`src/rtl/i2c_config_sequencer_if.sv`:
```
// Bus bundle between the I2C configuration sequencer, its command ROM,
// the I2C write master and the bring-up control logic.
interface i2c_config_sequencer_if #(
  parameter int ADDR_WIDTH = 8
);
  logic                  configStart;
  logic [ADDR_WIDTH-1:0] romAddr;
  logic [23:0]           romData;
  logic                  i2cStart;
  logic [23:0]           i2cData;
  logic                  i2cDone;
  logic                  i2cAckError;
  logic                  busy;
  logic                  configDone;
  logic                  configError;
  logic [ADDR_WIDTH-1:0] errorIndex;

  modport master (
    input  configStart, romData, i2cDone, i2cAckError,
    output romAddr, i2cStart, i2cData, busy, configDone, configError, errorIndex
  );

  modport slave (
    output configStart, romData, i2cDone, i2cAckError,
    input  romAddr, i2cStart, i2cData, busy, configDone, configError, errorIndex
  );
endinterface

```
`src/rtl/i2c_config_sequencer.sv`:
```
// Walks a ROM table of {slave, reg, data} I2C writes with retries, timeout and gap.
// Optional I2C_CONFIG_HPD_REINIT_EN adds a hotPlug input that restarts the sequence.
module i2c_config_sequencer #(
  parameter int NUM_ENTRIES    = 32,
  parameter int ADDR_WIDTH     = 8,
  parameter int MAX_RETRIES    = 3,
  parameter int GAP_CYCLES     = 100,
  parameter int TIMEOUT_CYCLES = 65535
) (
  input  logic                  clock50M,
  input  logic                  reset,
`ifdef I2C_CONFIG_HPD_REINIT_EN
  input  logic                  hotPlug,
`endif
  i2c_config_sequencer_if.master bus
);

  localparam int IW           = ADDR_WIDTH + 1;
  localparam int TW           = $clog2(TIMEOUT_CYCLES + 1);
  localparam int GW           = $clog2(GAP_CYCLES + 2);
  localparam int RW           = $clog2(MAX_RETRIES + 2);
  localparam int GAP_LAST_INT = (GAP_CYCLES > 0) ? (GAP_CYCLES - 1) : 0;

  localparam logic [IW-1:0] END_INDEX    = IW'(NUM_ENTRIES);
  localparam logic [TW-1:0] TIMEOUT_LAST = TW'(TIMEOUT_CYCLES - 1);
  localparam logic [GW-1:0] GAP_LAST     = GW'(GAP_LAST_INT);
  localparam logic [RW-1:0] RETRY_LIMIT  = RW'(MAX_RETRIES);

  typedef enum logic [2:0] {
    IDLE  = 3'd0,
    FETCH = 3'd1,
    LATCH = 3'd2,
    ISSUE = 3'd3,
    WAIT  = 3'd4,
    GAP   = 3'd5,
    DONE  = 3'd6,
    ERROR = 3'd7
  } seqState_t;

  seqState_t             state;
  logic [IW-1:0]         index;
  logic [RW-1:0]         retryCount;
  logic [TW-1:0]         timeoutCount;
  logic [GW-1:0]         gapCount;
  logic [ADDR_WIDTH-1:0] romAddrReg;
  logic                  i2cStartReg;
  logic [23:0]           i2cDataReg;
  logic                  busyReg;
  logic                  configDoneReg;
  logic                  configErrorReg;
  logic [ADDR_WIDTH-1:0] errorIndexReg;

  logic hpdRise;
  logic startRequest;
  logic restart;

`ifdef I2C_CONFIG_HPD_REINIT_EN
  logic hotPlugMeta;
  logic hotPlugSync;
  logic hotPlugPrev;

  // Two-flop synchroniser for hotPlug plus a history flop for edge detection.
  always_ff @(posedge clock50M) begin
    if (reset) begin
      hotPlugMeta <= 1'b0;
      hotPlugSync <= 1'b0;
      hotPlugPrev <= 1'b0;
    end else begin
      hotPlugMeta <= hotPlug;
      hotPlugSync <= hotPlugMeta;
      hotPlugPrev <= hotPlugSync;
    end
  end

  assign hpdRise = hotPlugSync & ~hotPlugPrev;
`else
  assign hpdRise = 1'b0;
`endif

  // configStart is only honoured when no sequence is in flight.
  assign startRequest = bus.configStart &
                        ((state == IDLE) | (state == DONE) | (state == ERROR));
  assign restart      = hpdRise | startRequest;

  // Sequencer FSM; every output is registered alongside the state.
  always_ff @(posedge clock50M) begin
    if (reset) begin
      state          <= IDLE;
      index          <= '0;
      retryCount     <= '0;
      timeoutCount   <= '0;
      gapCount       <= '0;
      romAddrReg     <= '0;
      i2cStartReg    <= 1'b0;
      i2cDataReg     <= 24'd0;
      busyReg        <= 1'b0;
      configDoneReg  <= 1'b0;
      configErrorReg <= 1'b0;
      errorIndexReg  <= '0;
    end else begin
      i2cStartReg <= 1'b0;
      if (restart) begin
        // A hotPlug edge and a configStart in the same clock collapse into one restart.
        state          <= FETCH;
        index          <= '0;
        romAddrReg     <= '0;
        retryCount     <= '0;
        timeoutCount   <= '0;
        gapCount       <= '0;
        busyReg        <= 1'b1;
        configDoneReg  <= 1'b0;
        configErrorReg <= 1'b0;
      end else begin
        case (state)
          IDLE, DONE, ERROR: begin
            state <= state;
          end
          FETCH: begin
            state <= LATCH;
          end
          LATCH: begin
            i2cDataReg <= bus.romData;
            if (bus.romData[23:16] == 8'hFF) begin
              state         <= DONE;
              busyReg       <= 1'b0;
              configDoneReg <= 1'b1;
            end else begin
              state       <= ISSUE;
              i2cStartReg <= 1'b1;
            end
          end
          ISSUE: begin
            timeoutCount <= '0;
            state        <= WAIT;
          end
          WAIT: begin
            if (bus.i2cDone && !bus.i2cAckError) begin
              index      <= index + IW'(1);
              retryCount <= '0;
              gapCount   <= '0;
              state      <= GAP;
            end else if (bus.i2cDone || (timeoutCount == TIMEOUT_LAST)) begin
              if (retryCount < RETRY_LIMIT) begin
                retryCount <= retryCount + RW'(1);
                gapCount   <= '0;
                state      <= GAP;
              end else begin
                errorIndexReg  <= index[ADDR_WIDTH-1:0];
                busyReg        <= 1'b0;
                configErrorReg <= 1'b1;
                state          <= ERROR;
              end
            end else begin
              timeoutCount <= timeoutCount + TW'(1);
            end
          end
          GAP: begin
            // GAP_CYCLES of 0 or 1 both leave after a single clock.
            if (gapCount >= GAP_LAST) begin
              if (index == END_INDEX) begin
                busyReg       <= 1'b0;
                configDoneReg <= 1'b1;
                state         <= DONE;
              end else begin
                romAddrReg <= index[ADDR_WIDTH-1:0];
                state      <= FETCH;
              end
            end else begin
              gapCount <= gapCount + GW'(1);
            end
          end
          default: begin
            state          <= IDLE;
            busyReg        <= 1'b0;
            configDoneReg  <= 1'b0;
            configErrorReg <= 1'b0;
          end
        endcase
      end
    end
  end

  assign bus.romAddr     = romAddrReg;
  assign bus.i2cStart    = i2cStartReg;
  assign bus.i2cData     = i2cDataReg;
  assign bus.busy        = busyReg;
  assign bus.configDone  = configDoneReg;
  assign bus.configError = configErrorReg;
  assign bus.errorIndex  = errorIndexReg;

endmodule

```
`src/flat_wrapper.sv`:
```
// flat-port wrapper written by rule: the top's interface ports become plain ports
module i2c_config_sequencer_flat 
#(
  parameter int NUM_ENTRIES    = 32,
  parameter int ADDR_WIDTH     = 8,
  parameter int MAX_RETRIES    = 3,
  parameter int GAP_CYCLES     = 100,
  parameter int TIMEOUT_CYCLES = 65535
)
  (clock50M, reset, bus_configStart, bus_romData, bus_i2cDone, bus_i2cAckError, bus_romAddr, bus_i2cStart, bus_i2cData, bus_busy, bus_configDone, bus_configError, bus_errorIndex);
  i2c_config_sequencer_if #(.ADDR_WIDTH(ADDR_WIDTH)) bus_i ();
  input  logic clock50M;
  input  logic reset;
  input wire logic [$bits(bus_i.configStart)-1:0] bus_configStart;
  input wire logic [$bits(bus_i.romData)-1:0] bus_romData;
  input wire logic [$bits(bus_i.i2cDone)-1:0] bus_i2cDone;
  input wire logic [$bits(bus_i.i2cAckError)-1:0] bus_i2cAckError;
  output wire logic [$bits(bus_i.romAddr)-1:0] bus_romAddr;
  output wire logic [$bits(bus_i.i2cStart)-1:0] bus_i2cStart;
  output wire logic [$bits(bus_i.i2cData)-1:0] bus_i2cData;
  output wire logic [$bits(bus_i.busy)-1:0] bus_busy;
  output wire logic [$bits(bus_i.configDone)-1:0] bus_configDone;
  output wire logic [$bits(bus_i.configError)-1:0] bus_configError;
  output wire logic [$bits(bus_i.errorIndex)-1:0] bus_errorIndex;
  assign bus_i.configStart = bus_configStart;
  assign bus_i.romData = bus_romData;
  assign bus_i.i2cDone = bus_i2cDone;
  assign bus_i.i2cAckError = bus_i2cAckError;
  assign bus_romAddr = bus_i.romAddr;
  assign bus_i2cStart = bus_i.i2cStart;
  assign bus_i2cData = bus_i.i2cData;
  assign bus_busy = bus_i.busy;
  assign bus_configDone = bus_i.configDone;
  assign bus_configError = bus_i.configError;
  assign bus_errorIndex = bus_i.errorIndex;
  i2c_config_sequencer #(.NUM_ENTRIES(NUM_ENTRIES), .ADDR_WIDTH(ADDR_WIDTH), .MAX_RETRIES(MAX_RETRIES), .GAP_CYCLES(GAP_CYCLES), .TIMEOUT_CYCLES(TIMEOUT_CYCLES)) u_core (.clock50M(clock50M), .reset(reset), .bus(bus_i));
endmodule
```
`config.mk`:
```
export PLATFORM = ihp-sg13g2
export DESIGN_NAME = i2c_config_sequencer_flat
export DESIGN_NICKNAME = d
export VERILOG_FILES = /design/src/rtl/i2c_config_sequencer_if.sv /design/src/rtl/i2c_config_sequencer.sv /design/src/flat_wrapper.sv
export SDC_FILE = /design/constraint.sdc
export NUM_CORES = 1
export LEC_CHECK = 0
export BUFFER_PORTS_ARGS = -buffer_cell sg13g2_buf_2
export CORE_UTILIZATION = 45
export CTS_BUF_LIST = sg13g2_buf_8
export CTS_CLUSTER_DIAMETER = 120
export DETAILED_ROUTE_END_ITERATION = 10
export PLACE_DENSITY = 0.66
export SLEW_MARGIN = 5
export SYNTH_ARGS = -nofsm -noshare
export SYNTH_HDL_FRONTEND = slang
export SYNTH_SLANG_ARGS = --single-unit
```
`constraint.sdc`:
```
create_clock -name clock50M -period 3 [get_ports clock50M]
set_input_delay 0.6 -clock clock50M [delete_from_list [all_inputs] [get_ports clock50M]]
set_output_delay 0.6 -clock clock50M [all_outputs]
set_load 0.02 [all_outputs]
```
`ihp-sg13g2_excerpts/config.mk`:
```
# Some lines of ihp-sg13g2/config.mk
# A value set with ?= is a default, which the design's own settings replace.
export DONT_USE_CELLS += \
sg13g2_lgcp_1 \
sg13g2_sighold \
sg13g2_slgcp_1 \
sg13g2_dfrbp_2
export IO_PLACER_V ?= Metal2
export IO_PLACER_H ?= Metal3
export CORE_MARGIN ?= 17.5
export PLACE_DENSITY ?= 0.65
export MIN_ROUTING_LAYER    ?= Metal2
export MAX_ROUTING_LAYER    ?= Metal5
```
`ihp-sg13g2_excerpts/tech.lef`:
```
# Some lines of ihp-sg13g2/lef/sg13g2_tech.lef
LAYER Metal2
  TYPE ROUTING ;
  DIRECTION VERTICAL ;
  PITCH 0.48 ;
  WIDTH 0.20 ;
END Metal2
LAYER Metal3
  TYPE ROUTING ;
  DIRECTION HORIZONTAL ;
  PITCH 0.42 ;
  WIDTH 0.20 ;
END Metal3
LAYER Metal4
  TYPE ROUTING ;
  DIRECTION VERTICAL ;
  PITCH 0.48 ;
  WIDTH 0.20 ;
END Metal4
LAYER Metal5
  TYPE ROUTING ;
  DIRECTION HORIZONTAL ;
  PITCH 0.42 ;
  WIDTH 0.20 ;
END Metal5
# Some lines of ihp-sg13g2/lef/sg13g2_stdcell.lef
SITE CoreSite
  CLASS CORE ;
  SIZE 0.48 BY 3.78 ;
END CoreSite
```
`ihp-sg13g2_excerpts/setRC.tcl`:
```
# Some lines of ihp-sg13g2/setRC.tcl
# kohm/um and pF/um, for estimates until the routed wires are extracted.
set_layer_rc -layer Metal2 -resistance 2.53519E-03 -capacitance 1.69121E-04
set_layer_rc -layer Metal3 -resistance 1.54329E-03 -capacitance 1.82832E-04
set_layer_rc -layer Metal4 -resistance 6.31424E-04 -capacitance 1.66454E-04
set_layer_rc -layer Metal5 -resistance 6.84051E-04 -capacitance 8.57431E-05
set_wire_rc -signal -resistance 2.07259E-03 -capacitance 1.73072E-04
set_wire_rc -clock -resistance 2.48603E-03 -capacitance 1.44812E-04
```
`ihp-sg13g2_excerpts/cells.lib`:
```
/* Excerpt of the cell library that the flow read, with its values unchanged. Cells: for some kinds
   of gate, the type with the most instances after synthesis of run 1. Some cells of the worst setup
   path after synthesis of run 1 are included. Some of that path's arcs have their delay table, with
   only the index points near the path's slews and loads. Of an arc's conditions, only those that
   set its delay on the path are kept. Further tables are examples, with their first few index
   points only. Everything else is left out. */
/* ihp-sg13g2/lib/sg13g2_stdcell_typ_1p20V_25C.lib */
library (sg13g2_stdcell_typ_1p20V_25C) {
  delay_model : table_lookup;
  capacitive_load_unit (1,pf);
  leakage_power_unit : "1pW";
  time_unit : "1ns";
  voltage_unit : "1V";
  nom_temperature : 25;
  nom_voltage : 1.2;
  operating_conditions (sg13g2_stdcell_typ_1p20V_25C) {
    process : 1;
    temperature : 25;
    voltage : 1.2;
  }
  lu_table_template (TIMING_DELAY_7x7ds1) {
    variable_1 : input_net_transition;
    variable_2 : total_output_net_capacitance;
  }
  power_lut_template (passive_POWER_7x1ds1) {
    variable_1 : input_transition_time;
  }
  cell (sg13g2_a21oi_1) {
    area : 9.072;
    cell_leakage_power : 114.477;
    pin (Y) {
      direction : "output";
      function : "!((A1*A2)+B1)";
    }
    pin (A1) {
      direction : "input";
      capacitance : 0.00301392;
      rise_capacitance : 0.00298592;
      fall_capacitance : 0.00304192;
    }
    pin (A2) {
      direction : "input";
      capacitance : 0.00304949;
      rise_capacitance : 0.00309582;
      fall_capacitance : 0.00300316;
    }
    pin (B1) {
      direction : "input";
      capacitance : 0.00287829;
      rise_capacitance : 0.0029488;
      fall_capacitance : 0.00280779;
    }
  }
  cell (sg13g2_a22oi_1) {
    area : 10.8486;
    pin (Y) {
      direction : "output";
      function : "!((A1*A2)+(B1*B2))";
      timing () {
        related_pin : "A2";
        timing_sense : negative_unate;
        timing_type : combinational;
        when : "(A1 * B1)";
        cell_fall (TIMING_DELAY_7x7ds1) {
          index_1 ("0.0186, 0.0966");
          index_2 ("0.001, 0.0234, 0.039");
          values ( \
            "0.0483823, 0.143352, 0.207556", \
            "0.0785711, 0.180684, 0.24529" \
          );
        }
      }
    }
    pin (A1) {
      direction : "input";
      capacitance : 0.00310361;
      rise_capacitance : 0.00308057;
      fall_capacitance : 0.00312665;
    }
    pin (A2) {
      direction : "input";
      capacitance : 0.00309569;
      rise_capacitance : 0.00314706;
      fall_capacitance : 0.00304433;
    }
    pin (B1) {
      direction : "input";
      capacitance : 0.00303787;
      rise_capacitance : 0.00317505;
      fall_capacitance : 0.0029007;
    }
    pin (B2) {
      direction : "input";
      capacitance : 0.00301539;
      rise_capacitance : 0.00307879;
      fall_capacitance : 0.002952;
    }
  }
  cell (sg13g2_dfrbpq_1) {
    area : 48.9888;
    cell_leakage_power : 510.516;
    pin (Q) {
      direction : "output";
      function : "IQ";
    }
    pin (CLK) {
      direction : "input";
      capacitance : 0.00276968;
      rise_capacitance : 0.00296935;
      fall_capacitance : 0.00253673;
      internal_power () {
        rise_power (passive_POWER_7x1ds1) {
          index_1 ("0.0186, 0.0966, 0.174");
          values ( \
            "0.0110468, 0.0106605, 0.0106869" \
          );
        }
      }
    }
    pin (D) {
      direction : "input";
      capacitance : 0.00141962;
      rise_capacitance : 0.00140953;
      fall_capacitance : 0.00142972;
    }
    pin (RESET_B) {
      direction : "input";
      capacitance : 0.00508666;
      rise_capacitance : 0.00509659;
      fall_capacitance : 0.00507838;
    }
    ff (IQ,IQN) {
      clear : "RESET_B'";
      clocked_on : "CLK";
      next_state : "D";
    }
  }
  cell (sg13g2_mux2_1) {
    area : 18.144;
    cell_leakage_power : 246.339;
    pin (X) {
      direction : "output";
      function : "(!S*A0)+(S*A1)";
      timing () {
        related_pin : "S";
        timing_sense : negative_unate;
        timing_type : combinational;
        when : "(A0 * !A1)";
        cell_fall (TIMING_DELAY_7x7ds1) {
          index_1 ("0.0966, 0.174");
          index_2 ("0.001, 0.0234, 0.039");
          values ( \
            "0.171992, 0.237997, 0.274246", \
            "0.193266, 0.259153, 0.295551" \
          );
        }
      }
    }
    pin (A0) {
      direction : "input";
      capacitance : 0.00278055;
      rise_capacitance : 0.00282301;
      fall_capacitance : 0.00273808;
    }
    pin (A1) {
      direction : "input";
      capacitance : 0.00288461;
      rise_capacitance : 0.0029269;
      fall_capacitance : 0.00284232;
    }
    pin (S) {
      direction : "input";
      capacitance : 0.00505031;
      rise_capacitance : 0.00509659;
      fall_capacitance : 0.00500403;
    }
  }
  cell (sg13g2_nand2_1) {
    area : 7.2576;
    cell_leakage_power : 81.2456;
    pin (Y) {
      direction : "output";
      function : "!(A*B)";
    }
    pin (A) {
      direction : "input";
      capacitance : 0.00288593;
      rise_capacitance : 0.00292764;
      fall_capacitance : 0.00284422;
    }
    pin (B) {
      direction : "input";
      capacitance : 0.00297812;
      rise_capacitance : 0.00309603;
      fall_capacitance : 0.0028602;
    }
  }
  cell (sg13g2_nor2_1) {
    area : 7.2576;
    cell_leakage_power : 82.9235;
    pin (Y) {
      direction : "output";
      function : "!(A+B)";
    }
    pin (A) {
      direction : "input";
      capacitance : 0.00304068;
      rise_capacitance : 0.00301218;
      fall_capacitance : 0.00306918;
    }
    pin (B) {
      direction : "input";
      capacitance : 0.00291906;
      rise_capacitance : 0.00299277;
      fall_capacitance : 0.00284534;
    }
  }
  cell (sg13g2_nor2b_2) {
    area : 12.7008;
    pin (Y) {
      direction : "output";
      function : "!(A+!B_N)";
      timing () {
        related_pin : "B_N";
        timing_sense : positive_unate;
        timing_type : combinational;
        cell_rise (TIMING_DELAY_7x7ds1) {
          index_1 ("0.0186, 0.0966");
          index_2 ("0.001, 0.0468");
          values ( \
            "0.0785573, 0.213982", \
            "0.116584, 0.252127" \
          );
        }
      }
    }
    pin (A) {
      direction : "input";
      capacitance : 0.00567165;
      rise_capacitance : 0.00582798;
      fall_capacitance : 0.00551533;
    }
    pin (B_N) {
      direction : "input";
      capacitance : 0.00268047;
      rise_capacitance : 0.00272502;
      fall_capacitance : 0.00263592;
    }
  }
  cell (sg13g2_or2_1) {
    area : 9.072;
    pin (X) {
      direction : "output";
      function : "(A+B)";
      timing () {
        related_pin : "A";
        timing_sense : positive_unate;
        timing_type : combinational;
        cell_rise (TIMING_DELAY_7x7ds1) {
          index_1 ("0.0186, 0.0966, 0.174, 0.3294");
          index_2 ("0.001, 0.0234");
          values ( \
            "0.0563667, 0.122341", \
            "0.0935304, 0.160028", \
            "0.117497, 0.184864", \
            "0.152188, 0.221451" \
          );
        }
      }
    }
    pin (A) {
      direction : "input";
      capacitance : 0.00246875;
      rise_capacitance : 0.0024593;
      fall_capacitance : 0.00247819;
    }
    pin (B) {
      direction : "input";
      capacitance : 0.00229712;
      rise_capacitance : 0.00234896;
      fall_capacitance : 0.00224527;
    }
  }
}
```
==> Word level (Yosys, flattened, before mapping) <==
Cells that the tools add are included.
W data, S select, Z words.
{ "word_totals": {"reg_bits": 82} }
{ "op_classes": {"add_sub_neg": 4, "n_reduce_logical": 25, "order_cmp": 2, "eq_ne": 26, "n_bitwise": 9, "muxes": 32} }
{ "ops": {"columns": ["cell", "n"], "rows": [
  ["$mux W16", 2],
  ["$pmux W16 S2", 1],
  ["$mux W7", 4],
  ["$mux W3", 8],
  ["$ne A3 B1 Y1 const B", 6],
  ["$add A16 B1 Y16 const B", 1],
  ["$eq A16 B16 Y1 const B", 1],
  ["$pmux W3 S5", 1],
  ["$reduce_and A3 Y1", 5],
  ["$pmux W7 S2", 1],
  ["$eq A3 B3 Y1 const B", 4],
  ["$mux W1", 12],
  ["$reduce_and A4 Y1", 3],
  ["$reduce_bool A2 Y1", 5],
  ["$add A9 B1 Y9 const B", 1],
  ["$eq A9 B6 Y1 const B", 1],
  ["$eq A8 B8 Y1 const B", 1],
  ["$ne A2 B1 Y1 const B", 4],
  ["$add A7 B1 Y7 const B", 1],
  ["$ge A7 B7 Y1 const B", 1],
  ["$reduce_and A7 Y1", 1],
  ["$eq A3 B2 Y1 const B", 2],
  ["$ne A2 B2 Y1 const B", 3],
  ["$ne A3 B2 Y1 const B", 2],
  ["19 further kinds", 27]
]} }

==> Depth between registers and ports, before layout <==
Gate-level depths: netlist of run 1.
{ "logic_depth": {"word_depth": 6, "ltp_mapped": 9, "depth_no_buf": 5} }

==> Worst setup path before layout of run 1 <==
Ideal clock, no wire load.
{ "synth_path": {"path_type": "input -> register", "startpoint": "input port bus_i2cDone", "endpoint": "register u_core.gapCount[5]", "stages": 5, "arrival_time_ns": 1.364, "setup_ns": 0.122, "slack_ns": 1.515, "n_path_buf": 0, "cell_sequence": "nor2b_2 or2_1 a22oi_1 nor4_2 mux2_1"} }
{ "synth_between": {"elab_chain_cells": 3, "elab_cells_between_ends": 7, "classes_between": "eq/ne (2); mux (2); reduce/logical (3)"} }
{ "synth_lines": {"columns": ["item", "line", "rtl"], "rows": [
  ["start, declared", "flat_wrapper.sv:16", "input wire logic [$bits(bus_i.i2cDone)-1:0] bus_i2cDone;"],
  ["$logic_or A1 B1 Y1 or $logic_and A1 B1 Y1 (tied branches)", "i2c_config_sequencer.sv:142, i2c_config_sequencer.sv:137", null],
  ["$ne A3 B1 Y1 (no line) or $mux W7 (tied branches)", null, null],
  ["$reduce_and A4 Y1 (no line) or $pmux W7 S2 (tied branches)", null, null],
  ["end signal, assigned", "i2c_config_sequencer.sv:169", "gapCount <= gapCount + GW'(1);"],
  ["end, declared", "i2c_config_sequencer.sv:44", "logic [GW-1:0] gapCount;"]
]} }
Several ways; a longest one is shown, not always the timed one.
A chain may end at the register's enable or synchronous reset.

==> Worst setup path in the final report of run 1 <==
{ "layout_path": {"startpoint": "register u_core.timeoutCount[4]", "endpoint": "register u_core.errorIndexReg[4] (netlist: u_core.bus.errorIndex[4])"} }
{ "layout_between": {"elab_chain_cells": 3} }
{ "layout_lines": {"columns": ["item", "line", "rtl"], "rows": [
  ["start, declared", "i2c_config_sequencer.sv:43", "logic [TW-1:0] timeoutCount;"],
  ["start signal, assigned", "i2c_config_sequencer.sv:154", "timeoutCount <= timeoutCount + TW'(1);"],
  ["$eq A16 B16 Y1", "i2c_config_sequencer.sv:142", "end else if (bus.i2cDone || (timeoutCount == TIMEOUT_LAST)) begin"],
  ["$logic_or A1 B1 Y1", "i2c_config_sequencer.sv:142", null],
  ["$reduce_and A5 Y1 (no line)", null, null],
  ["end signal, assigned", "i2c_config_sequencer.sv:148", "errorIndexReg <= index[ADDR_WIDTH-1:0];"],
  ["end, declared", "i2c_config_sequencer.sv:51", "logic [ADDR_WIDTH-1:0] errorIndexReg;"]
]} }
No other way between the ends.

==> Use of the excerpt's cells after synthesis of run 1 <==
{ "synth_cells_by_type": {"columns": ["lib_cell", "n", "total_area_um2"], "rows": [
  ["dfrbpq_1", 82, 4017.1],
  ["nand2_1", 72, 522.5],
  ["a21oi_1", 49, 444.5],
  ["nor2_1", 25, 181.4],
  ["mux2_1", 23, 417.3],
  ["a22oi_1", 4, 43.4],
  ["or2_1", 4, 36.3],
  ["nor2b_2", 2, 25.4],
  ["types not in the excerpt (28)", 228, 2480.3],
  ["all cells", 489, 8168.3]
]} }

==> Slew, load and delay along the worst setup path after synthesis of run 1 <==
Ideal clock, no wire load.
{ "synth_launch": {"path_type": "input -> register", "input_arrival_ns": 0.6000} }
{ "synth_path_arcs": {"columns": ["lib_cell", "pins", "edges", "input_slew_ns", "load_pF", "arc_delay_ns", "t_out_ns"], "rows": [
  ["nor2b_2", "B_N->Y", "rise->rise", 0.0000, 0.0197, 0.1248, 0.7248],
  ["or2_1", "A->X", "rise->rise", 0.0984, 0.0120, 0.1267, 0.8516],
  ["a22oi_1", "A2->Y", "rise->fall", 0.0601, 0.0222, 0.1582, 1.0097],
  ["nor4_2", "C->Y", "fall->rise", 0.1531, 0.0078, 0.1689, 1.1786],
  ["mux2_1", "S->X", "rise->fall", 0.1389, 0.0014, 0.1849, 1.3635]
]} }
{ "synth_capture": {"arrival_time_ns": 1.3635, "required_ns": 2.8781, "slack_ns": 1.5146} }

==> results of run 1 <==
## placed cells by master, fill, tap and decap left out, drive strengths merged, types with 12 or more instances in the layout
master	count
nor2	26
nand2	72
nand3	25
nor2b	22
o21ai	13
tiehi	82
buf	120
nand4	15
mux2	23
a221oi	12
inv	32
and2	19
a21oi	51
dfrbpq	82
nor3	13
## state kept, by name, indices dropped and copies added (netlist names)
name	flops
u_core.bus.i2cStart	1
u_core.bus.i2cData	24
u_core.bus.configDone	1
u_core.timeoutCount	16
u_core.bus.busy	1
u_core.bus.errorIndex	8
u_core.retryCount	3
u_core.bus.romAddr	8
u_core.index	9
u_core.state	3
u_core.bus.configError	1
u_core.gapCount	7
## metrics by stage
stage	cells	worst slack, ns	hold WS (ns)
after global placement	628	1.30	0.272
after CTS	659	1.36	0.279
after global routing	659	1.25	0.305
after floorplan	570	1.51	0.249
after detailed placement	628	1.25	0.270
final	659	1.39	0.276
## power breakdown
| part | switching, mW | internal [mW] | total, mW |
|---|---|---|---|
| clock network | 0.307 | 0.427 | 0.734 |
| registers | 0.0171 | 1.53 | 1.55 |
| logic | 0.148 | 0.0744 | 0.223 |
| total | 0.473 | 2.04 | 2.51 |
## worst min path at each step
stage / start / to / depth (start not counted)
floorplan: u_core.retryCount[2] / u_core.retryCount[2] / 2
global route: u_core.retryCount[2] / u_core.retryCount[2] / 2
CTS: u_core.retryCount[2] / u_core.retryCount[2] / 2
global placement: u_core.retryCount[2] / u_core.retryCount[2] / 2
detailed placement: u_core.retryCount[2] / u_core.retryCount[2] / 2
finish: u_core.retryCount[2] / u_core.retryCount[2] / 2
## worst register-to-register path, stage delays in order (launching register included)
cell and delay (ns):
dfrbpq_1 0.23, and4_1 0.26, and4_1 0.26, a21oi_2 0.12, nor3_2 0.38, mux2_1 0.25
## cell type report
class / instances / area (um^2)
clock buffers: 17 / 401
clock inverters: 14 / 76.2
fillers: 1026 / 8220
inverters: 18 / 98.0
multi-input cells: 343 / 3490
flip-flops and latches: 82 / 4020
tie cells: 82 / 595
repair buffers: 103 / 878
## metal layers
metal,GRT usage (%),wire length [um]
Metal4,0,380
Metal5,0,4
Metal2,17.3,7450
Metal3,11.7,6940
## kinds of logic (layout without fill, tap and decap cells)
group,count (synthesis),in the layout,synth area share (%)
AND/OR/NAND/NOR,221,221,24.5
XOR/XNOR,12,12,2.13
flip-flops,82,82,49.2
multiplexers,23,23,5.11
AO/OA/AOI/OAI,87,87,11.0
buffers and inverters,63,152,7.95
other,1,82,0.0889
## cells in the mapped netlist
cell type | instances | share of area [%]
o21ai_1 | 13 | 1.4
buf_1 | 17 | 1.5
a21oi_1 | 49 | 5.4
tiehi | 1 | 0.089
nand3_1 | 25 | 2.8
and2_1 | 19 | 2.1
nand4_1 | 15 | 2.0
nor2_2 | 1 | 0.13
or4_1 | 4 | 0.71
buf_4 | 4 | 0.71
buf_2 | 15 | 1.7
nor3_1 | 11 | 1.2
or2_1 | 4 | 0.44
nand2_1 | 72 | 6.4
buf_16 | 1 | 0.56
nor3_2 | 2 | 0.40
nor4_2 | 2 | 0.53
a21o_2 | 1 | 0.18
and4_1 | 8 | 1.4
a22oi_1 | 4 | 0.53
nor2b_1 | 20 | 2.2
xor2_1 | 7 | 1.2
dfrbpq_1 | 82 | 49
buf_8 | 8 | 2.3
nor4_1 | 2 | 0.27
xnor2_1 | 5 | 0.89
and3_1 | 3 | 0.47
a21oi_2 | 2 | 0.36
nand3b_1 | 5 | 0.78
a21o_1 | 6 | 0.93
nor2_1 | 25 | 2.2
a221oi_1 | 12 | 2.1
inv_1 | 18 | 1.2
nand2b_1 | 1 | 0.11
nor2b_2 | 2 | 0.31
mux2_1 | 23 | 5.1
==> flow_summary_export.csv, run 1 <==
group,metric,value,unit
worst_setup_path,slowest_stage,"nor3_2",
cts,cts_sinks,82,
place,port_buffers,72,
floorplan,start_util,45.9,%
worst_setup_path,r2r_slack,1.39,ns
sta,setup_violations,0,
cts,cts_tree,"built",
power_and_ir_drop,irDropWorstVdd,3.42,mV
place,hpwl,11200,um
worst_setup_path,cp-start-kind,"flip-flop",
sta,finalHoldViolCount,0,
synth,syn_inst,489,
worst_setup_path,crit_buf_inv,0,
cts,cts_resized,0,
sta,post-route-period-util,53.8,%
outcome,violations,"fanout limit",
drt,ant_nets,0,
grt,grt_pass1_wl,23800,um
worst_setup_path,r2r_cells,5,
worst_setup_path,worstSetupEndpointType,"flip-flop",
floorplan,dieArea,28800,um^2
floorplan,die_w,170,um
cts,numCtsBuffers,17,
finish,antenna_cells,0,
power_and_ir_drop,power,2.51,mW
finish,fin_area,9560,um^2
place,gp_congestion,0.452,
drt,vias_per_cell,5.71,
sta,grt_setup_unrepaired,"no",
cts,cts_setup_buffers,0,
synth,yosysWarnings,1,
sta,worst_slew_pin_slew,0.487,ns
floorplan,rows,35,
floorplan,nWellTaps,0,
synth,synth_area,8170,um^2
finish,fin_nets,676,
min_path,hp-class,"flip-flop to flip-flop",
cts,root_buffer,"buf_8",
drt,first_pass_iters,4,
sta,max_freq,620,MHz
worst_setup_path,cp_slowest_stage_delay,0.38,ns
floorplan,coreArea,17800,um^2
grt,gr-total-overflow,0,
sta,drv_slew,0,
cts,insertion_delay,0.23,ns
cts,clockBufferDepth,2,
worst_setup_path,worstReg2RegEnd,"u_core.bus.errorIndex[4]",
finish,layout-drive-gt1-share,15.0,%
sta,drv_fanout,1,
sta,finalSetupTns,0,ns
worst_setup_path,crit_cells,5,
worst_setup_path,crit_start,"u_core.timeoutCount[4]",
worst_setup_path,cp_max_fo,8,
worst_setup_path,crit_required,3.11,ns
worst_setup_path,critical_path_class,"flip-flop to flip-flop",
worst_setup_path,path_cells,"and4_1, and4_1, a21oi_2, nor3_2, mux2_1",
synth,ys_ff_latch,82,
power_and_ir_drop,p_leak,551,nW
cts,cts_htree_levels,4,
flow_run,drv_cap,0,
sta,fin_skew,0.00511,ns
outcome,status,"complete, but fails checks",
cts,clk_pin_slew,0.03,ns
drt,drc,0,
worst_setup_path,crit_end,"u_core.bus.errorIndex[4]",
sta,period_minus_slack,1.61,ns
power_and_ir_drop,p_per_area,262,nW/um^2
floorplan,die_h,170,um
drt,wirelength,14800,um
place,placed_area,9080,um^2
worst_setup_path,cp.arrival,1.72,ns
synth,syn_avg_cell_area,16.7,um^2
drt,vias,3766,
worst_setup_path,r2r-start,"u_core.timeoutCount[4]",
finish,final_util,53.8,%
grt,track_usage,7.12,%
worst_setup_path,cp_common_cell,"and4_1",
drt,first_iter_violations,179,
finish,area_growth,17.0,%
synth,ys_types,36,
drt,wl_per_cell,22.4,um
grt,grt_max_degree,17,
grt,antenna_found_initial,0,
sta,relSlewSlack,80.6,%
worst_setup_path,crit_family,"simple AND/OR/NAND/NOR gates",
grt,grt_pass1_vias,3867,
synth,synth_seq_area_share,49.2,%
cts,ctsHoldBuffers,0,
floorplan,ios,73,
No activity file was read; power rests on OpenSTA's default activity.
==> run 2, diff against run 1 <==
==> constraint.sdc (replaced) <==
create_clock -name clock50M -period 1.7 [get_ports clock50M]
set_input_delay 0.34 -clock clock50M [delete_from_list [all_inputs] [get_ports clock50M]]
set_output_delay 0.34 -clock clock50M [all_outputs]
set_load 0.02 [all_outputs]
==> run 2 against run 1 <==
The run still ends with fanout limit unresolved. Clock power grew 77%. Flip-flop and latch count is the same. First-iteration DRC count grew 1.1%.
==> flow_summary_export.csv, run 2 (synthesis gave the netlist of run 1 again) <==
group,metric,value,unit
place,gp_congestion,0.453,
sta,finalSetupTns,0,ns
cts,cts_tree,"built",
outcome,status,"complete, but fails checks",
worst_setup_path,path_cells,"and4_1, and4_1, a21oi_2, nor3_2, buf_2, mux2_1",
power_and_ir_drop,irDropWorstVdd,16.6,mV
sta,max_freq,666,MHz
sta,drv_fanout,1,
worst_setup_path,worstSetupEndpointType,"flip-flop",
drt,dr_wl_metal3,6800,um
drt,vias_per_cell,5.66,
sta,period_minus_slack,1.50,ns
place,port_buffers,72,
finish,fin_nets,685,
sta,relSlewSlack,87.3,%
grt,grt_pass1_wl,24700,um
power_and_ir_drop,p_leak,548,nW
finish,layout-drive-gt1-share,15.3,%
sta,worst_slew_pin_slew,0.317,ns
worst_setup_path,cp.arrival,1.61,ns
drt,vias,3783,
place,pre_cts_ws,0.184,ns
worst_setup_path,crit_buf_inv,1,
worst_setup_path,cp_common_cell,"and4_1",
finish,final_cell_mix,"dfrbpq_1 (82), tiehi (82), buf_2 (75), nand2_1 (72), a21oi_1 (49)",
cts,root_buffer,"buf_8",
flow_run,drv_cap,0,
floorplan,dieArea,28800,um^2
floorplan,die_w,170,um
floorplan,rows,35,
grt,antenna_found_initial,0,
finish,largest_reg_flops,24,
sta,fin_skew,0.00940,ns
outcome,violations,"fanout limit",
place,placed_area,9150,um^2
grt,grt_pass1_vias,3898,
floorplan,nWellTaps,0,
sta,finalHoldViolCount,0,
finish,fin_cells,668,
cts,clk_pin_slew,0.03,ns
drt,first_iter_violations,181,
floorplan,coreArea,17800,um^2
sta,finalWorstSetupSlack,0.199,ns
cts,clockBufferDepth,2,
finish,area_growth,17.9,%
worst_setup_path,cp_slowest_stage_delay,0.26,ns
cts,cts_setup_buffers,0,
drt,drc,0,
cts,ctsHoldBuffers,0,
drt,wirelength,15100,um
finish,fin_area,9630,um^2
sta,drv_slew,0,
grt,gr-total-overflow,0,
place,hpwl,11800,um
worst_setup_path,critical_path_class,"flip-flop to flip-flop",
sta,grt_setup_unrepaired,"no",
worst_setup_path,slowest_stage,"and4_1",
drt,wl_per_cell,22.6,um
grt,track_usage,7.33,%
finish,final_util,54.2,%
drt,first_pass_iters,4,
worst_setup_path,crit_family,"simple AND/OR/NAND/NOR gates",
drt,wl_metal4,485,um
floorplan,start_util,45.9,%
cts,cts_htree_levels,4,
cts,cts_resized,0,
drt,ant_nets,0,
cts,cts_sinks,82,
power_and_ir_drop,p_per_area,461,nW/um^2
floorplan,ios,73,
place,placedCellCount,637,
min_path,hp-class,"flip-flop to flip-flop",
grt,grt_max_degree,17,
worst_setup_path,cp-start-kind,"flip-flop",
worst_setup_path,crit_required,1.81,ns
drt,wl_metal2,7790,um
floorplan,die_h,170,um
sta,post-route-period-util,88.3,%
finish,antenna_cells,0,
sta,setup_violations,0,
cts,insertion_delay,0.23,ns
cts,numCtsBuffers,17,
worst_setup_path,cp_max_fo,8,
==> run 2: cell count changes in the layout (fill, tap and decap cells not counted), sizes merged <==
cell and change:
buf +9
==> run 2: path summary, 6_finish.rpt <==
path                                              from  depth (start not counted)  slack (ns)                        to
worst max-delay path            u_core.timeoutCount[4]                          6        0.20  u_core.bus.errorIndex[4]
worst min-delay path              u_core.retryCount[2]                          2        0.28      u_core.retryCount[2]
worst max register to register  u_core.timeoutCount[4]                          6        0.20  u_core.bus.errorIndex[4]
worst min register to register    u_core.retryCount[2]                          2        0.28      u_core.retryCount[2]
==> run 2: layout make-up <==
class                   instances  area, um^2
clock buffers                  17         401
clock inverters                14        76.2
fillers                      1015        8150
inverters                      18        98.0
multi-input cells             343        3490
flip-flops and latches         82        4020
tie cells                      82         595
repair buffers                112         949
==> run 2: metal layers <==
| metal | global-route usage, % | share of wire (%) |
|---|---|---|
| Metal5 | 0 | 0.25 |
| Metal4 | 0 | 3.2 |
| Metal3 | 11.6 | 45 |
| Metal2 | 18.4 | 52 |
==> run 2: per-stage QoR <==
| stage | hold WS [ns] | total power, mW |
|---|---|---|
| floorplan | 0.249 | 3.04 |
| global placement | 0.262 | 3.16 |
| detailed placement | 0.266 | 3.17 |
| CTS | 0.267 | 4.48 |
| global route | 0.260 | 4.61 |
| finish | 0.276 | 4.44 |
==> run 2: power by group <==
group / switching, mW / internal [mW]
sequential: 0.0339 / 2.71
clock: 0.542 / 0.753
combinational: 0.266 / 0.137
==> run 2: worst min-delay path, delay by kind of cell, from the launching register on <==
kind / cells / cell delay [ns]
simple gates: 1 / 0.04
compound gates: 1 / 0.03
flops: 1 / 0.18
==> run 3, diff against run 2 <==
--- a/config.mk
+++ b/config.mk
@@ -7,10 +7,11 @@
 export LEC_CHECK = 0
 export BUFFER_PORTS_ARGS = -buffer_cell sg13g2_buf_2
 export CORE_UTILIZATION = 45
-export CTS_BUF_LIST = sg13g2_buf_8
 export CTS_CLUSTER_DIAMETER = 120
 export DETAILED_ROUTE_END_ITERATION = 10
+export MAX_ROUTING_LAYER = Metal4
 export PLACE_DENSITY = 0.66
+export SKIP_LAST_GASP = 1
 export SLEW_MARGIN = 5
 export SYNTH_ARGS = -nofsm -noshare
 export SYNTH_HDL_FRONTEND = slang
==> run 3 against run 2 <==
The run still ends with fanout limit unresolved. Clock skew decreased by 0.0050 ns. Die area did not move. Count of clock-buffer cells in the layout is the same. Clock power about the same. Flip-flop and latch count stayed put. Global-route usage up 2.9 points. Highest routed layer is now Metal4. Wire length increased by 0.71%. Largest cell class unchanged. Non-clock buffer count is the same.
==> flow_summary_export.csv, run 3 (synthesis gave the netlist of run 1 again) <==
group,metric,value,unit
cts,clk_pin_slew,0.04,ns
grt,grt_max_degree,17,
worst_setup_path,critical_path_class,"flip-flop to flip-flop",
floorplan,dieArea,28800,um^2
sta,holdWs,0.172,ns
sta,fin_skew,0.00439,ns
floorplan,rows,35,
grt,gr-total-overflow,0,
worst_setup_path,cp_max_fo,7,
floorplan,coreArea,17800,um^2
floorplan,die_w,170,um
sta,finalHoldViolCount,0,
sta,drv_fanout,1,
place,pre_cts_ws,0.184,ns
sta,period_minus_slack,1.52,ns
sta,relSlewSlack,86.8,%
cts,cts_sinks,82,
cts,clockBufferDepth,2,
place,port_buffers,72,
cts,root_buffer,"buf_4",
power_and_ir_drop,clkPwrFrac,29.0,%
drt,first_pass_iters,4,
power_and_ir_drop,p_comb_share,9.1,%
sta,max_freq,659,MHz
floorplan,die_h,170,um
power_and_ir_drop,power,4.42,mW
power_and_ir_drop,p_seq_share,61.9,%
drt,ant_nets,0,
drt,wirelength,15200,um
power_and_ir_drop,swShare,19.1,%
sta,post-route-period-util,89.2,%
grt,antenna_found_initial,0,
drt,wl_per_cell,22.8,um
drt,drc,0,
power_and_ir_drop,irDropWorstVdd,5.06,mV
sta,finalWorstSetupSlack,0.184,ns
min_path,hp-class,"input port to flip-flop",
sta,grt_setup_unrepaired,"no",
grt,grt_pass1_vias,3933,
outcome,status,"complete, but fails checks",
sta,setup_violations,0,
finish,fin_nets,685,
worst_setup_path,cp-start-kind,"flip-flop",
finish,fin_cells,668,
cts,cts_resized,0,
outcome,violations,"fanout limit",
worst_setup_path,cp.arrival,1.73,ns
place,hpwl,11800,um
grt,track_usage,10.2,%
worst_setup_path,crit_required,1.91,ns
worst_setup_path,r2r_slack,0.18,ns
finish,layout-drive-gt1-share,15.3,%
sta,drv_slew,0,
power_and_ir_drop,p_per_area,460,nW/um^2
worst_setup_path,slowest_stage,"and4_1",
finish,fin_area,9620,um^2
sta,worst_slew_pin_slew,0.332,ns
drt,vias_per_cell,5.66,
worst_setup_path,worstSetupEndpointType,"flip-flop",
floorplan,nWellTaps,0,
floorplan,start_util,45.9,%
finish,final_cell_mix,"dfrbpq_1 (82), tiehi (82), buf_2 (75), nand2_1 (72), a21oi_1 (49)",
drt,vias,3783,
cts,insertion_delay,0.34,ns
flow_run,drv_cap,0,
power_and_ir_drop,power.switching,0.845,mW
place,placedCellCount,637,
finish,final_util,54.1,%
place,placed_area,9150,um^2
grt,grt_pass1_wl,24800,um
floorplan,ios,73,
worst_setup_path,cp_common_cell,"and4_1",
finish,antenna_cells,0,
drt,first_iter_violations,198,
sta,finalSetupTns,0,ns
power_and_ir_drop,p_int,3.58,mW
finish,largest_reg_flops,24,
finish,area_growth,17.8,%
cts,ctsHoldBuffers,0,
cts,cts_htree_levels,4,
place,gp_congestion,0.556,
cts,cts_setup_buffers,0,
cts,cts_tree,"built",
finish,fillers,1017,
worst_setup_path,cp_slowest_stage_delay,0.26,ns
power_and_ir_drop,p_leak,548,nW
worst_setup_path,path_cells,"and4_1, and4_1, buf_1, a22oi_1, mux2_1, nor2_1",
cts,numCtsBuffers,17,
## run 3: cell count changes in the layout (fill, tap and decap cells not counted)
cell,before,now
buf_4,0,1
buf_8,17,16
## run 3: layout make-up
type	count	area (um^2)	share of cell area, %
Clock buffer	17	392	4.07
Clock inverter	14	76.2	0.792
Inverter	18	98.0	1.02
Multi-Input combinational cell	343	3490	36.3
Sequential cell	82	4020	41.7
Tie cell	82	595	6.19
Timing Repair Buffer	112	949	9.86
## run 3: final timing paths
path | startpoint | end | depth (start not counted)
worst max-delay path | u_core.timeoutCount[4] | u_core.timeoutCount[0] | 6
worst min-delay path | bus_romData[14] | u_core.bus.i2cData[14] | 3
worst max register to register | u_core.timeoutCount[4] | u_core.timeoutCount[0] | 6
worst min register to register | u_core.retryCount[2] | u_core.retryCount[2] | 2
## run 3: per-layer routing
metal	routed length, um	part of all wire, %	vias up	global-route usage [%]
Metal2	7970	52	1693	18.5
Metal5	0	0	-	-
Metal1	-	-	2017	-
Metal3	6860	45	73	11.6
Metal4	394	2.6	0	0
## run 3: critical path: cells and delay by family, from the launching register on
kind | cells | cell delay, ns
mux | 1 | 0.18
compound gates | 1 | 0.23
simple gates | 3 | 0.57
flops | 1 | 0.23
buf+inv | 1 | 0.17
## run 3: power by group through the flow
stage                     clock (mW)  sequential, mW  combinational (mW)
final                           1.28            2.74               0.401
after global routing            1.40            2.74               0.452
after CTS                       1.32            2.74               0.402
after detailed placement           0            2.77               0.401
after global placement             0            2.77               0.394
after floorplan                    0            2.78               0.259
